--- config.mk ---
export PLATFORM = asap7
export DESIGN_NAME = regfile
export DESIGN_NICKNAME = d
export VERILOG_FILES = /design/src/rtl/regfile.sv
export SDC_FILE = /design/constraint.sdc
export NUM_CORES = 2
export LEC_CHECK = 0
export BUFFER_PORTS_ARGS = -buffer_cell BUFx2_ASAP7_75t_R
export CAP_MARGIN = 20
export CORE_ASPECT_RATIO = 1.5
export CORE_MARGIN = 3
export CORE_UTILIZATION = 50
export CORNER = TC
export CTS_CLUSTER_DIAMETER = 10
export DETAILED_ROUTE_END_ITERATION = 10
export PLACE_DENSITY = 0.68
export RECOVER_POWER = 100
export SLEW_MARGIN = 25
export SYNTH_ARGS = -nofsm -noshare
export SYNTH_HDL_FRONTEND = slang
export SYNTH_SLANG_ARGS = --single-unit
--- constraint.sdc ---
# times in ps, capacitances in fF
create_clock -name clk -period 320 [get_ports clk]
set_input_delay 16 -clock clk [delete_from_list [all_inputs] [get_ports clk]]
set_output_delay 16 -clock clk [all_outputs]
set_load 1 [all_outputs]
--- src/rtl/regfile.sv ---
// Two-read, one-write register file with x0 hardwired to zero and synchronous active-low reset.
// Optional write-to-read forwarding is enabled by defining REGFILE_BYPASS_EN.
module regfile #(
    parameter int DATA_W = 32,
    parameter int ADDR_W = 5
) (
    input  logic              clk,
    input  logic              rst_n,
    input  logic              we,
    input  logic [ADDR_W-1:0] waddr,
    input  logic [DATA_W-1:0] wdata,
    input  logic [ADDR_W-1:0] raddr1,
    input  logic [ADDR_W-1:0] raddr2,
    output logic [DATA_W-1:0] rdata1,
    output logic [DATA_W-1:0] rdata2
);

    localparam int DEPTH = 2 ** ADDR_W;

    logic [DATA_W-1:0] regs_q [DEPTH];
    logic [DATA_W-1:0] regs_d [DEPTH];
    logic              wr_en;
    logic [DATA_W-1:0] stored1;
    logic [DATA_W-1:0] stored2;

    // x0 is never written, so it stays at its reset value of zero.
    assign wr_en = we && (waddr != '0);

    always_comb begin
        regs_d = regs_q;
        if (wr_en) begin
            regs_d[waddr] = wdata;
        end
    end

    always_ff @(posedge clk) begin
        if (!rst_n) begin
            for (int i = 0; i < DEPTH; i++) begin
                regs_q[i] <= '0;
            end
        end else begin
            regs_q <= regs_d;
        end
    end

    assign stored1 = (raddr1 == '0) ? '0 : regs_q[raddr1];
    assign stored2 = (raddr2 == '0) ? '0 : regs_q[raddr2];

`ifdef REGFILE_BYPASS_EN
    logic fwd1;
    logic fwd2;

    // Forward only when the write will actually land at the coming edge.
    assign fwd1   = wr_en && rst_n && (raddr1 == waddr);
    assign fwd2   = wr_en && rst_n && (raddr2 == waddr);
    assign rdata1 = fwd1 ? wdata : stored1;
    assign rdata2 = fwd2 ? wdata : stored2;
`else
    assign rdata1 = stored1;
    assign rdata2 = stored2;
`endif

endmodule

==> metrics <==
outcome=finished with violations; failing checks=max-slew violations, negative setup slack; Wirelength per Cell=3.834 microns; critical path depth=7; CP Cell Sequence=NAND2x1 > OA211x2 > OR3x1 > OA211x2 > OA21x2 > AO21x2 > BUFx3; First-pass DRT Iterations=8; Hold Path Class=in -> reg; # H-tree levels=2; CTS tree=built; Post-Syn Area per Cell=approximately 0.12 sq um; max_cap viols=0; ant diodes=0; Max-slew headroom=-0.1308; Leak=slightly above 900 nW; I/O Pins=114; largest net degree at the start of global routing=132; clock slew at reported path FFs=17 ps; CP required=304 ps; DRT antenna net count=0; synth top area cells=DFFHQNx1, OA211x2, NAND2x1; DR DRC count=0; Yosys cell types=25; Peak VDD IR=5674 uV; Fin. Hold Viols=0; biggest regs=regs_q (992); DRT iter0 DRCs=2449; clock buffer depth=3; Largest Register=regs_q; R2R depth=5; Synth area leader=DFFHQNx1; CP arrival=358 ps; FMAX=2670 MHz; final setup skew=0 ps; Clock Sinks=992; power per cell area=9132 mW/mm^2; Root Buffer=BUFx16f; #FFs+latches synth=992; crit path max fanout=2; delay-heaviest family, CP=compound AO/OA/AOI/OAI gates; Vias/cell=9.791; crit path time final=around 370 ps; most used cell along the critical path=OA211x2; area grow syn2layout=6.824%; initial core utilization=0.5030; setup ws final=-54.47 ps; Yosys warnings=1; Row Count=187; vias in the first global route=61880; Main synth FF type=DFFHQNx1; Worst-Margin Slew=361.8 ps; Finish-stage setup viols=228; top-count cell post-synth=OA211x2; cell area after synthesis=858.5 sq um; Slowest cell on crit path=DFFHQNx1; share of cells above drive strength 1=0.4348; max reg flops=~990; Critical path buffers and inverters=1; crit path kind=reg -> out; die area=0.002260 sq mm; port buffer count=113; first-pass GRT wire length=a little over 40000 microns; Seq/Total Area, Yosys=0.3370; core area=0.001707 sq mm; unrepaired setup endpoints after global routing=true; CP peak stage delay=62 ps; fin nets=7195; WL final=29350 microns; CP Capture Type=primary output; Final Util=0.5373; GPL Wtd Cong=0.6196; Worst-Skew Late Latency=98 ps; syn nets=7171; Tot GR Track Use=0.1479; hpwl dp=17660 microns; Startpoint Class=flip-flop; Final Max Slew Viols=143; total gr overflow=0; top-area cell type share of the netlist area=0.3370; via count=74960; Syn Inst Count=about 7100; Overall Power=0.008374 W; Chip Width=roughly 40 microns; crit share post-route=1.170; hold path depth=3; Die Ht=56.75 microns; CTS Buf Count=51; Post-synth top cells=OA211x2, NAND2x1, DFFHQNx1; FFs w/ async S/R, synth=0
==> layout make-up <==
type	count	area [sq um]
Clock buffer	83	26.17
Timing Repair Buffer	826	81.04
Tap cell	468	13.65
Sequential cell	992	289.3
Clock inverter	13	1.604
Fill cell	8883	789.7
Inverter	532	23.52
Multi-Input combinational cell	4742	481.8
==> power breakdown <==
group / switching [W] / internal [W] / total [W] / leakage [nW]
Sequential: 0.0000364 / 0.00374 / 0.00378 / 218
Clock: 0.00137 / 0.00182 / 0.00319 / 43.1
Combinational: 0.000784 / 0.000624 / 0.00141 / 650
==> metal layers <==
| metal | up-vias | track usage | routed length (microns) |
|---|---|---|---|
| M2 | 41340 | 0.3188 | 8630 |
| M3 | 7398 | 0.3141 | 14610 |
| M5 | 28 | 0.03082 | 971 |
| M6 | 8 | 0 | 21 |
| M7 | - | 0.0008260 | 20 |
| M4 | 784 | 0.05078 | 5099 |
| M1 | 25400 | - | - |
==> cell families (layout without fill, tap and decap cells) <==
group | count (synthesis) | after routing | synth area share
buffers and inverters | 1387 | 1454 | 0.1019
and+or+nand+nor | 1983 | 1983 | 0.2046
DFF | 992 | 992 | 0.3370
AOI/OAI and AO/OA | 2759 | 2759 | 0.3566
==> what timing repair did <==
| item | 4_1_cts | 5_1_grt |
|---|---|---|
| endpoints found under the hold margin | 992 | 0 |
| pin swaps | 216 | 68 |
| setup endpoints to repair | 64 | 64 |
| setup buffers | 182 | 41 |
| hold buffers | 89 | 0 |
| resized for setup | 76 | 1 |
==> cell usage in the layout (no fill, tap or decap), drive strengths merged, types with 27 or more instances in the layout <==
| master | Yosys | routed |
|---|---|---|
| OA21 | 197 | 197 |
| OA211 | 1819 | 1819 |
| AO21 | 625 | 625 |
| AO221 | 30 | 30 |
| AOI221 | 46 | 46 |
| OR3 | 147 | 147 |
| BUF | 855 | 909 |
| AND2 | 131 | 131 |
| OR4 | 138 | 138 |
| DFFHQN | 992 | 992 |
| AO32 | 27 | 27 |
| OR2 | 40 | 40 |
| NAND2 | 1407 | 1407 |
| AND3 | 107 | 107 |
| INV | 532 | 544 |
==> worst min-delay path, cell delays in order <==
cell     delay [ps]
BUFx2            17
BUFx2            44
OA211x2          45
==> final timing paths <==
kind	from	to	slack [ps]
worst max register to register	regs_q[454]	regs_q[454]	150
worst min register to register	regs_q[988]	regs_q[988]	83
worst max-delay path	regs_q[768]	rdata2[0]	-54
worst min-delay path	wdata[30]	regs_q[350]	15
==> per-stage QoR <==
| step | hold WS (ps) | instance area, sq um | std cells | setup TNS [ps] | setup slack, ps |
|---|---|---|---|---|---|
| final | 14.58 | 917.1 | 7656 | -5446 | -54.47 |
| after CTS | 0.03930 | 920.5 | 7615 | -3108 | -67.48 |
| after floorplan | 35.40 | 858.5 | 7121 | 0 | 69.21 |
| after global routing | 6.886 | 917.1 | 7656 | -3993 | -66.32 |
| after detailed placement | 82.13 | 868.9 | 7248 | -127.1 | -14.31 |
| after global placement | 82.53 | 868.9 | 7248 | -95.70 | -11.32 |
(Power assumes the default switching activity.)
